==> config.mk <==
export PLATFORM = asap7
export DESIGN_NAME = bus_arbiter
export DESIGN_NICKNAME = d
export VERILOG_FILES = /design/src/rtl/bus_arbiter.sv
export SDC_FILE = /design/constraint.sdc
export NUM_CORES = 1
export LEC_CHECK = 0
export BUFFER_PORTS_ARGS = -buffer_cell BUFx4_ASAP7_75t_R
export CAP_MARGIN = 20
export CORE_MARGIN = 2
export CORE_UTILIZATION = 43
export CORNER = WC
export DETAILED_ROUTE_END_ITERATION = 10
export GPL_TIMING_DRIVEN = 0
export PLACE_DENSITY = 0.74
export SETUP_SLACK_MARGIN = 15.0
export SYNTH_ARGS = -nofsm -noshare
export SYNTH_HDL_FRONTEND = slang
export SYNTH_SLANG_ARGS = --single-unit
==> constraint.sdc <==
# times in ps, capacitances in fF
create_clock -name clk -period 700 [get_ports clk]
set_input_delay 0 -clock clk [delete_from_list [all_inputs] [get_ports clk]]
set_output_delay 0 -clock clk [all_outputs]
set_load 10 [all_outputs]
==> src/rtl/bus_arbiter.sv <==
// Shares one memory bus between the instruction-fetch and data ports.
// Data wins by default; a streak counter keeps fetch from starving, and a flush drops stale fetch results.
module bus_arbiter #(
  parameter int unsigned STARVE_LIMIT = 4
) (
  input  logic        clk,
  input  logic        reset,
  input  logic        fetch_req,
  input  logic [31:0] fetch_address,
  input  logic        fetch_flush,
  output logic [31:0] fetch_data,
  output logic        fetch_ack,
  input  logic        data_req,
  input  logic        data_write,
  input  logic [31:0] data_address,
  input  logic [31:0] data_wdata,
  input  logic [3:0]  data_strobe,
  output logic [31:0] data_rdata,
  output logic        data_ack,
  output logic        mem_valid,
  input  logic        mem_ready,
  output logic [31:0] mem_address,
  output logic        mem_write,
  output logic [31:0] mem_wdata,
  output logic [3:0]  mem_strobe,
  input  logic [31:0] mem_rdata
);

  localparam logic [1:0] ST_IDLE  = 2'd0;
  localparam logic [1:0] ST_FETCH = 2'd1;
  localparam logic [1:0] ST_DATA  = 2'd2;
  localparam logic [3:0] LIMIT    = 4'(STARVE_LIMIT);

  logic [1:0]  state_q, state_d;
  logic [3:0]  streak_q, streak_d;
  logic        drop_q, drop_d;
  logic        valid_q, valid_d;
  logic [31:0] addr_q, addr_d;
  logic        write_q, write_d;
  logic [31:0] wdata_q, wdata_d;
  logic [3:0]  strobe_q, strobe_d;
  logic        fack_q, fack_d;
  logic        dack_q, dack_d;
  logic [31:0] fdata_q, fdata_d;
  logic [31:0] drdata_q, drdata_d;

  logic        fetch_win_s, data_win_s;
  logic        grant_fetch_s, grant_data_s;

  // Winner is chosen from the raw requests; a port in its own ack cycle then forfeits the grant.
  always_comb begin
    fetch_win_s = 1'b0;
    data_win_s  = 1'b0;
    if (fetch_req && data_req) begin
      if (streak_q == LIMIT) begin
        fetch_win_s = 1'b1;
      end else begin
        data_win_s = 1'b1;
      end
    end else begin
      fetch_win_s = fetch_req;
      data_win_s  = data_req;
    end
  end

  assign grant_fetch_s = (state_q == ST_IDLE) && fetch_win_s && !fack_q;
  assign grant_data_s  = (state_q == ST_IDLE) && data_win_s && !dack_q;

  always_comb begin
    state_d  = state_q;
    streak_d = streak_q;
    drop_d   = drop_q;
    valid_d  = valid_q;
    addr_d   = addr_q;
    write_d  = write_q;
    wdata_d  = wdata_q;
    strobe_d = strobe_q;
    fack_d   = 1'b0;
    dack_d   = 1'b0;
    fdata_d  = fdata_q;
    drdata_d = drdata_q;
    case (state_q)
      ST_IDLE: begin
        if (grant_fetch_s) begin
          state_d  = ST_FETCH;
          valid_d  = 1'b1;
          addr_d   = fetch_address;
          write_d  = 1'b0;
          strobe_d = 4'hF;
          streak_d = 4'd0;
        end else if (grant_data_s) begin
          state_d  = ST_DATA;
          valid_d  = 1'b1;
          addr_d   = data_address;
          write_d  = data_write;
          wdata_d  = data_wdata;
          strobe_d = data_strobe;
          if (fetch_req) begin
            streak_d = (streak_q < LIMIT) ? streak_q + 4'd1 : streak_q;
          end else begin
            streak_d = 4'd0;
          end
        end else begin
          state_d = ST_IDLE;
        end
      end
      ST_FETCH: begin
        // A flush on the completion edge itself still suppresses the ack.
        if (mem_ready) begin
          state_d = ST_IDLE;
          valid_d = 1'b0;
          fdata_d = mem_rdata;
          fack_d  = !(drop_q || fetch_flush);
          drop_d  = 1'b0;
        end else begin
          drop_d = drop_q || fetch_flush;
        end
      end
      ST_DATA: begin
        if (mem_ready) begin
          state_d = ST_IDLE;
          valid_d = 1'b0;
          dack_d  = 1'b1;
          if (!write_q) begin
            drdata_d = mem_rdata;
          end else begin
            drdata_d = drdata_q;
          end
        end else begin
          state_d = ST_DATA;
        end
      end
      default: begin
        state_d = ST_IDLE;
        valid_d = 1'b0;
        drop_d  = 1'b0;
      end
    endcase
  end

  always_ff @(posedge clk or posedge reset) begin
    if (reset) begin
      state_q  <= ST_IDLE;
      streak_q <= 4'd0;
      drop_q   <= 1'b0;
      valid_q  <= 1'b0;
      addr_q   <= 32'd0;
      write_q  <= 1'b0;
      wdata_q  <= 32'd0;
      strobe_q <= 4'd0;
      fack_q   <= 1'b0;
      dack_q   <= 1'b0;
      fdata_q  <= 32'd0;
      drdata_q <= 32'd0;
    end else begin
      state_q  <= state_d;
      streak_q <= streak_d;
      drop_q   <= drop_d;
      valid_q  <= valid_d;
      addr_q   <= addr_d;
      write_q  <= write_d;
      wdata_q  <= wdata_d;
      strobe_q <= strobe_d;
      fack_q   <= fack_d;
      dack_q   <= dack_d;
      fdata_q  <= fdata_d;
      drdata_q <= drdata_d;
    end
  end

  assign mem_valid   = valid_q;
  assign mem_address = addr_q;
  assign mem_write   = write_q;
  assign mem_wdata   = wdata_q;
  assign mem_strobe  = strobe_q;
  assign fetch_ack   = fack_q;
  assign data_ack    = dack_q;
  assign fetch_data  = fdata_q;
  assign data_rdata  = drdata_q;

endmodule

# --- Word level (Yosys, flattened, before mapping) ---
# Cells that the tools add are included.
op_classes:
  addsub: 1
  magnitude_cmp: 1
  eq_ne: 7
  muxes: 29
  n_bitwise: 2
  reduce_logical: 19
op_table:
  columns: ["operator", "count"]
  rows:
  - ["two-way mux 32 bit", 2]
  - ["two-way mux 4 bit", 6]
  - ["two-way mux 1 bit", 14]
  - ["AND reduction 3 bit", 3]
  - ["two-way mux 2 bit", 4]
  - ["case mux 2 bit (3 select lines)", 1]
  - ["AND reduction 2 bit", 3]
  - ["logical AND 1 bit", 5]
  - ["adder 4 x 1 -> 4 bit (second input constant)", 1]
  - ["equality test 4 x 3 -> 1 bit (second input constant)", 1]
  - ["less-than comparator 4 x 3 -> 1 bit (second input constant)", 1]
  - ["case mux 1 bit (2 select lines)", 2]
  - ["OR reduction 2 bit", 2]
  - ["zero test 1 bit", 3]
  - ["!= test 3 x 1 -> 1 bit (second input constant)", 1]
  - ["!= test 3 bit (second input constant)", 1]
  - ["equality test 2 x 1 -> 1 bit (second input constant)", 1]
  - ["equality test 2 bit (second input constant)", 1]
  - ["zero test 2 bit", 1]
  - ["!= test 2 x 1 -> 1 bit (second input constant)", 1]
  - ["!= test 2 bit (second input constant)", 1]
  - ["inverter 1 bit", 2]
  - ["nonzero test 2 bit", 1]
  - ["logical OR 1 bit", 1]
word_totals:
  register_bits: 143
  input_bits: 139
  out_inout_bits: 136
  elab_cells: 71

# --- Depth between registers and ports, before layout ---
# Gate-level depths: netlist (run 1).
logic_depth:
  word_depth: 8
  ltp_mapped: 6
  depth_no_buf: 4

# --- Least setup slack after synthesis (run 1) ---
# OpenSTA, ideal clock, no wires.
synth_path:
  kind: "register to register"
  start: "reg write_q, in the netlist mem_write"
  end: "reg drdata_q[0], in the netlist data_rdata[0]"
  setup_time_ps: 34.1
  t_arrival_ps: 374.2
  required_ps: 665.9
  slack_ps: 291.6
  path_stages_with_launch: 7
  n_path_buf: 2
  period_less_slack_ps: 408.4
  cell_sequence: "DFFASRHQNx1 -> INVx1 -> OR4x1 -> BUFx2 -> BUFx2 -> NAND2x1 -> OA21x2"
synth_via:
  elab_chain_cells: 2
synth_rtl:
  columns: ["item", "line", "rtl"]
  rows:
  - ["from (decl)", "39", "logic write_q, write_d;"]
  - ["from (signal assigned)", "161", "write_q <= write_d;"]
  - ["inverter 1 bit (no source line)", null, null]
  - ["AND reduction 3 bit (no source line)", null, null]
  - ["to (signal assigned)", "167", "drdata_q <= drdata_d;"]
  - ["to (decl)", "45", "logic [31:0] drdata_q, drdata_d;"]
# Every way passes these cells.
# A chain may end at the register's enable or synchronous reset.

# --- Final worst setup path (run 1) ---
layout_path:
  start: "reg streak_q[0]"
  end: "reg addr_q[11], in the netlist mem_address[11]"
layout_via:
  elab_chain_cells: 7
  elab_cells_between_ends: 12
  classes_between: "eq/ne: 1; mux: 5; reduce/logical: 6"
layout_rtl:
  columns: ["item", "line", "rtl"]
  rows:
  - ["from (decl)", "35", "logic [3:0] streak_q, streak_d;"]
  - ["from (signal assigned)", "157", "streak_q <= streak_d;"]
  - ["equality test 4 x 3 -> 1 bit (*)", "55", "if (streak_q == LIMIT) begin"]
  - ["two-way mux 1 bit", "55", null]
  - ["two-way mux 1 bit", "54", "if (fetch_req && data_req) begin"]
  - ["logical AND 1 bit (on tied branches) (2 in a row)", "66, 67", null]
  - ["nonzero test 2 bit (no source line)", null, null]
  - ["AND reduction 2 bit (no source line)", null, null]
  - ["to (signal assigned)", "160", "addr_q <= addr_d;"]
  - ["to (decl)", "38", "logic [31:0] addr_q, addr_d;"]
# Every way passes the cells marked *; elsewhere a longest branch is shown, timed or not.

==> flow_metrics.py, run 1 <==
metrics = {
    "outcome": {
        "status": "finished clean",
    },
    "final_layout": {
        "final_layout_size_suffix_gt1_share_pct": 61.0,
        "fill_cells": 823,
        "antennaDiodeCount": 0,
        "syn_to_final_growth_pct": 79.7,
        "final_nets": 1650,
        "final_common_cell": "BUFx2",
        "final_cell_mix": "BUFx2 (475), BUFx4 (275), INVx1 (147)",
        "final_cells": 1632,
    },
    "clock_tree": {
        "cts-resized-gates": 0,
        "postCtsHoldBufs": 241,
        "clkTransAtPathRegs_ps": 24,
        "clock_latency_ps": 124,
        "root_buffer": "BUFx4",
        "cts_tree": "done",
        "clk_path_buf_depth": 2,
        "cts_sinks": 143,
        "postCtsSetupRepairBufs": 0,
        "htree_num_levels": 4,
        "cts_buffers": 17,
    },
    "yosys": {
        "synth.area.top_cells": "DFFASRHQNx1 (57%), OA21x2 (11%), INVx1 (6.8%), NAND2x1 (6.1%), AO221x2 (4.6%)",
        "yosys.area.top_type_share_pct": 57.1,
        "yosysSeqAreaShare_pct": 57.1,
        "synth_area_per_cell_um2": 0.150,
        "yosysTopAreaCell": "DFFASRHQNx1",
        "syn_area_um2": 95.0,
        "synth_cell_type_count": 28,
        "ys_ff_latch": 143,
        "yosys_warnings": 1,
        "synthCells": 633,
    },
    "sta": {
        "skew_ps": 7.65,
        "fin_crit_ps": 479,
        "hold_slack_ps": 6.04,
        "max_freq_ghz": 2.09,
        "finalHoldViolations": 0,
        "slew_viol_final": 0,
        "fin_crit_sh_pct": 68.4,
        "setup_viol": 0,
        "worst_slack_ps": 221,
        "tightest_slew_ps": 166,
        "max_slew_margin_pct": 48.0,
        "setup-tns-final_ps": 0,
        "grt_setup_unrepaired": "false",
    },
    "die": {
        "io_pins": 275,
        "fp.coreArea_um2": 216,
        "chipHeight_um": 18.9,
        "rows": 54,
        "die_area_um2": 356,
        "start_util_pct": 44.0,
        "die_w_um": 18.9,
    },
    "power": {
        "worst_ir_drop_vdd_v": 0.00375,
        "p_sw_share_pct": 46.4,
        "clkPwrFrac_pct": 11.9,
        "p_seq_share_pct": 25.5,
        "p_leak_nw": 1830,
        "combPwrFrac_pct": 62.5,
        "p_per_area_nw_per_um2": 8630,
        "p_switching_mw": 0.683,
        "p_int_mw": 0.788,
    },
    "min_path": {
        "hp-class": "input pin to register",
    },
    "setup_path": {
        "critPathCaptureType": "register",
        "cp_slowest_cell": "DFFASRHQNx1",
        "crit_family": "flip-flops",
        "crit_buf_inv": 3,
        "required_ps": 791,
        "cp_slowest_stage_delay_ps": 119,
        "startpoint_type": "register",
        "crit_type": "register to register",
        "arrival_ps": 570,
        "critPathMaxFanout": 10,
        "cp_cell_sequence": "INVx2, OR5x1, AOI22x1, BUFx6f, AO221x2, BUFx2",
    },
    "detailed_routing": {
        "wl_um": 3750,
        "num_vias": 10240,
        "firstDrtPassIters": 4,
        "ant_nets": 0,
        "wire_per_inst_um": 2.30,
        "vias_per_cell": 6.27,
        "drc": 0,
        "first_iter_violations": 317,
    },
    "grt": {
        "track_usage_pct": 10.2,
        "grt_pass1_wl_um": 4610,
        "grt_max_degree": 37,
        "grt_overflow_total": 0,
        "first_global_vias": 8070,
    },
    "placed_design": {
        "place_ws_ps": 260,
        "dp_cells": 1161,
        "gp_congestion": 0.555,
        "dpl.hpwl_um": 2280,
        "io_buffers": 274,
    },
    "job": {
        "cap_violations": 0,
    },
}
[cell families (layout without fill, tap and decap cells)]
logic type      Yosys count  count (layout)  synth area share, %
flops                   143             143                 57.1
buf+inv                 192             941                 10.6
simple gates            148             148                 13.8
other cells               1             143               0.0460
compound gates          149             149                 18.6
[routing by layer]
metal,vias to the layer above,routed length (um),global-route usage [%]
M2,5338,1050,21.1
M7,-,2,0
M4,248,459,3.82
M3,1000,1960,19.8
M6,2,1,0
M5,4,273,5.76
M1,3648,-,-
[state kept, by name, indices dropped and copies added (netlist names)]
| name | flops |
|---|---|
| data_rdata | 32 |
| fetch_data | 32 |
| mem_address | 32 |
| mem_wdata | 32 |
| mem_strobe | 4 |
| streak_q | 4 |
| state_q | 2 |
| data_ack | 1 |
| drop_q | 1 |
| fetch_ack | 1 |
| mem_valid | 1 |
| mem_write | 1 |
[synth_stat cells]
master / number
AND2x2: 5
AND3x1: 35
AND4x1: 3
AND5x1: 1
AO21x1: 2
AO221x1: 7
AO221x2: 27
AO22x1: 1
AO31x2: 1
AO32x1: 3
AOI211x1: 1
AOI221x1: 1
AOI22x1: 4
BUFx2: 35
BUFx3: 3
BUFx4f: 1
BUFx6f: 4
DFFASRHQNx1: 143
INVx1: 148
INVx2: 1
NAND2x1: 66
NOR2x1: 1
OA211x2: 1
OA21x2: 101
OR3x1: 34
OR4x1: 2
OR5x1: 1
TIEHIx1: 1
[through the flow]
step,util (%),total power [mW],instance area (um^2)
floorplan,-,0.971,101
global placement,61.3,1.19,132
detailed placement,61.9,1.19,134
CTS,72.5,1.43,156
global route,79.1,1.50,171
finish,79.1,1.47,171
[power by group through the flow]
stage / Clock [mW] / Sequential (mW) / Combinational [mW]
after CTS: 0.176 / 0.374 / 0.875
after global routing: 0.183 / 0.380 / 0.942
after detailed placement: 0 / 0.377 / 0.813
after floorplan: 0 / 0.374 / 0.597
after global placement: 0 / 0.379 / 0.809
final: 0.176 / 0.376 / 0.921
[worst register-to-register path, stage delays in order (launching register included)]
cell	delay (ps)
DFFASRHQNx1	119
INVx2	34
OR5x1	90
AOI22x1	70
BUFx6f	56
AO221x2	50
BUFx2	28
[final timing paths]
kind                            slack, ps  cells past startpoint                        from                          end
worst max register to register        221                      6     streak_q[0]$_DFFE_PP0P_  mem_address[11]$_DFFE_PP0P_
worst max-delay path                  221                      6     streak_q[0]$_DFFE_PP0P_  mem_address[11]$_DFFE_PP0P_
worst min register to register        103                      2  fetch_data[13]$_DFFE_PP0P_   fetch_data[13]$_DFFE_PP0P_
worst min-delay path                    6                      5                mem_rdata[1]    fetch_data[1]$_DFFE_PP0P_
max in group asynchronous             529                      9                       reset    fetch_data[4]$_DFFE_PP0P_
min in group asynchronous              31                      7                       reset    mem_wdata[30]$_DFFE_PP0P_
[cell type report]
type,count,area (um^2),area share [%]
inverters,149,6.58,3.85
clock inverters,13,1.52,0.888
repair buffers,717,61.2,35.8
tie cells,143,6.25,3.66
well taps,108,3.15,1.84
plain buffers,43,3.51,2.06
flip-flops and latches,143,54.2,31.8
clock buffers,19,3.62,2.12
multi-input cells,297,30.7,18.0
Power figures use the tool's default switching activity.
==> run 2: changes to the inputs <==
--- a/config.mk
+++ b/config.mk
@@ -5,6 +5,7 @@
 export SDC_FILE = /design/constraint.sdc
 export NUM_CORES = 1
 export LEC_CHECK = 0
+export ABC_AREA = 1
 export BUFFER_PORTS_ARGS = -buffer_cell BUFx4_ASAP7_75t_R
 export CAP_MARGIN = 20
 export CORE_MARGIN = 2
@@ -12,7 +13,7 @@
 export CORNER = WC
 export DETAILED_ROUTE_END_ITERATION = 10
 export GPL_TIMING_DRIVEN = 0
-export PLACE_DENSITY = 0.74
+export PLACE_DENSITY = 0.71
 export SETUP_SLACK_MARGIN = 15.0
 export SYNTH_ARGS = -nofsm -noshare
 export SYNTH_HDL_FRONTEND = slang
==> constraint.sdc (replaced) <==
# times in ps, capacitances in fF
create_clock -name clk -period 470 [get_ports clk]
set_input_delay 0 -clock clk [delete_from_list [all_inputs] [get_ports clk]]
set_output_delay 0 -clock clk [all_outputs]
set_load 10 [all_outputs]
==> run 2 against run 1 <==
Cell area grew 6.7%. Flip-flop and latch count is the same. Via count grew 2.0%. Synthesized area grew 4.0%. Register-to-register slack lost 190 ps. Core utilization grew 2.3 points. Non-clock buffer count grew 100. Largest cell class unchanged. Highest routed layer unchanged.
==> flow_metrics.py, run 2 <==
metrics = {
    "power": {
        "fin_total_pwr_mw": 2.25,
        "worst_ir_drop_vdd_v": 0.00562,
        "p_leak_nw": 2010,
        "p_per_area_nw_per_um2": 12300,
    },
    "sta": {
        "fin_crit_sh_pct": 93.9,
        "skew_ps": 7.92,
        "max_freq_ghz": 2.27,
        "worst_slack_ps": 28.9,
        "tightest_slew_ps": 123,
        "slew_viol_final": 0,
        "grt_setup_unrepaired": "false",
        "finalHoldViolations": 0,
        "max_slew_margin_pct": 61.5,
        "setup_viol": 0,
        "fin_crit_ps": 441,
    },
    "setup_path": {
        "critPathCaptureType": "register",
        "critPathMaxFanout": 10,
        "required_ps": 562,
        "startpoint": "state_q[1]$_DFFE_PP0P_",
        "r2r_slack_ps": 29,
        "reg2regPathDepth": 9,
        "reg2reg_from": "state_q[1]$_DFFE_PP0P_",
        "arrival_ps": 534,
        "startpoint_type": "register",
        "crit_type": "register to register",
        "reg2reg_to": "mem_wdata[17]$_DFFE_PP0P_",
    },
    "final_layout": {
        "syn_to_final_growth_pct": 84.4,
        "final_cells": 1787,
        "final_nets": 1803,
        "seq_area_um2": 54.2,
        "final_common_cell": "BUFx2",
        "final_layout_size_suffix_gt1_share_pct": 54.6,
        "multi_input_area_um2": 34.4,
        "fill_cells": 898,
        "final_cell_mix": "BUFx2 (566), BUFx4 (275), INVx1 (148)",
        "antennaDiodeCount": 0,
    },
    "yosys": {
        "async_reset_ff_share_pct": 100,
        "synth_comb_area_leader": "compound AO/OA/AOI/OAI gates",
        "synth-simple-area-share_pct": 15.2,
        "synth_compound_area_share_pct": 19.4,
        "ys_ff_latch": 143,
        "synth_xor_area_share_pct": 0.162,
        "syn_area_um2": 98.8,
        "yosys.area.top_type_share_pct": 54.9,
        "ys_top_cells_by_count": "INVx1 (149), DFFASRHQNx1 (143), NOR2x1 (104), AO21x1 (102)",
        "synth_area_per_cell_um2": 0.145,
        "synthCells": 681,
        "synth.area.top_cells": "DFFASRHQNx1 (55%), NOR2x1 (9.2%), AO21x1 (9.0%), INVx1 (6.6%), OAI22x1 (4.7%)",
        "yosys_warnings": 1,
        "yosysTopAreaCell": "DFFASRHQNx1",
        "synthAdderAreaFrac_pct": 0.133,
        "yosysSeqAreaShare_pct": 54.9,
        "synthFlopType": "DFFASRHQNx1",
        "synth.most_common_cell": "INVx1",
        "synth_cell_type_count": 27,
    },
    "grt": {
        "grt_overflow_total": 0,
        "first_global_vias": 8373,
        "track_usage_pct": 9.56,
        "grt_max_degree": 53,
        "grt_pass1_wl_um": 4440,
    },
    "clock_tree": {
        "clkTransAtPathRegs_ps": 23,
        "cts_sinks": 143,
        "cts_buffers": 17,
        "clk_path_buf_depth": 2,
        "clock_latency_ps": 123,
        "cts_tree": "done",
        "htree_num_levels": 4,
        "root_buffer": "BUFx4",
    },
    "detailed_routing": {
        "wl_m4_um": 462,
        "wl_um": 3670,
        "num_vias": 10448,
        "first_iter_violations": 237,
        "vias_per_cell": 5.85,
        "ant_nets": 0,
        "wl_m2_um": 1080,
        "firstDrtPassIters": 4,
        "wire_per_inst_um": 2.05,
        "wl_m3_um": 1810,
        "drc": 0,
    },
    "min_path": {
        "hp-class": "input pin to register",
        "min_delay_worst_endpoint": "mem_address[28]$_DFFE_PP0P_",
        "min_from": "data_address[28]",
        "min_delay_path_depth": 6,
    },
    "outcome": {
        "status": "finished clean",
    },
    "die": {
        "io_pins": 275,
        "start_util_pct": 44.2,
        "fp.coreArea_um2": 224,
        "die_w_um": 19.2,
        "die_area_um2": 367,
        "chipHeight_um": 19.2,
        "rows": 55,
    },
    "placed_design": {
        "dp_cells": 1209,
        "gp_congestion": 0.554,
        "io_buffers": 274,
        "place_ws_ps": 37.3,
        "dpl.hpwl_um": 2160,
    },
    "job": {
        "cap_violations": 0,
    },
}
-- run 2: cell count changes after synthesis, moves of 33 or more --
| cell | before | now |
|---|---|---|
| NAND2x1 | 66 | 10 |
| AOI21x1 | 0 | 35 |
| AO21x1 | 2 | 102 |
| NOR2x1 | 1 | 104 |
| OR3x1 | 34 | 1 |
| OA21x2 | 101 | 2 |
-- run 2: area by class of cell --
type / instances / area share (%)
Tap cell: 110 / 1.76
Clock buffer: 19 / 1.98
Clock inverter: 13 / 0.832
Multi-Input combinational cell: 347 / 18.9
Inverter: 152 / 3.71
Tie cell: 143 / 3.43
Buffer: 38 / 1.94
Timing Repair Buffer: 822 / 37.7
Sequential cell: 143 / 29.8
-- run 2: kinds of logic after synthesis --
group	after synthesis
xor gates and xnor gates	1
DFF	143
AOI/OAI and AO/OA	181
buffers and inverters	190
other	1
adders and majority gates	1
and+or+nand+nor	164
-- run 2: where the power goes --
part           leakage [nW]  total, mW  switching [mW]  internal [mW]
clock                  96.2      0.262           0.125          0.138
sequential              334      0.571          0.0922          0.478
combinational          1580       1.41           0.874          0.539
-- run 2: worst max-delay path: stages, from the launching register on --
cell	delay [ps]
DFFASRHQNx1	126
NAND2x2	41
INVx2	20
NAND2x2	19
AOI21x1	15
BUFx3	44
BUFx3	56
NOR2x1	25
AO21x1	31
BUFx2	29
-- run 2: per-stage QoR --
step	utilization (%)	area, um^2	setup TNS (ps)	hold slack (ps)
after floorplan	-	105	0	9.07
after global placement	60.9	136	-724	44.3
after detailed placement	61.3	137	0	45.9
after CTS	71.8	161	0	-85.6
after global routing	81.4	182	0	0.557
final	81.4	182	0	4.37
-- run 2: metal layers --
metal | global-route usage [%] | part of all wire, % | up-vias
M7 | 0 | 0.25 | -
M6 | 0 | 0.054 | 4
M5 | 5.29 | 8.5 | 4
M4 | 4.93 | 13 | 214
M3 | 17.8 | 49 | 869
M2 | 19.4 | 29 | 5414
M1 | - | - | 3943
-- run 2: worst max-delay path by stage --
| stage | to | cells past startpoint | slack (ps) |
|---|---|---|---|
| after floorplan | mem_address[0]$_DFFE_PP0P_ | 9 | 68 |
| after global placement | mem_wdata[14]$_DFFE_PP0P_ | 2 | -15 |
| after detailed placement | mem_address[10]$_DFFE_PP0P_ | 9 | 37 |
| after CTS | mem_wdata[1]$_DFFE_PP0P_ | 9 | 26 |
| after global routing | mem_address[29]$_DFFE_PP0P_ | 9 | 16 |
| final | mem_wdata[17]$_DFFE_PP0P_ | 9 | 29 |
-- run 2: what timing repair did --
item,in CTS,in global routing
setup buffers,0,1
endpoints found under the hold margin,286,139
hold buffers,250,295
setup endpoints to repair,0,13
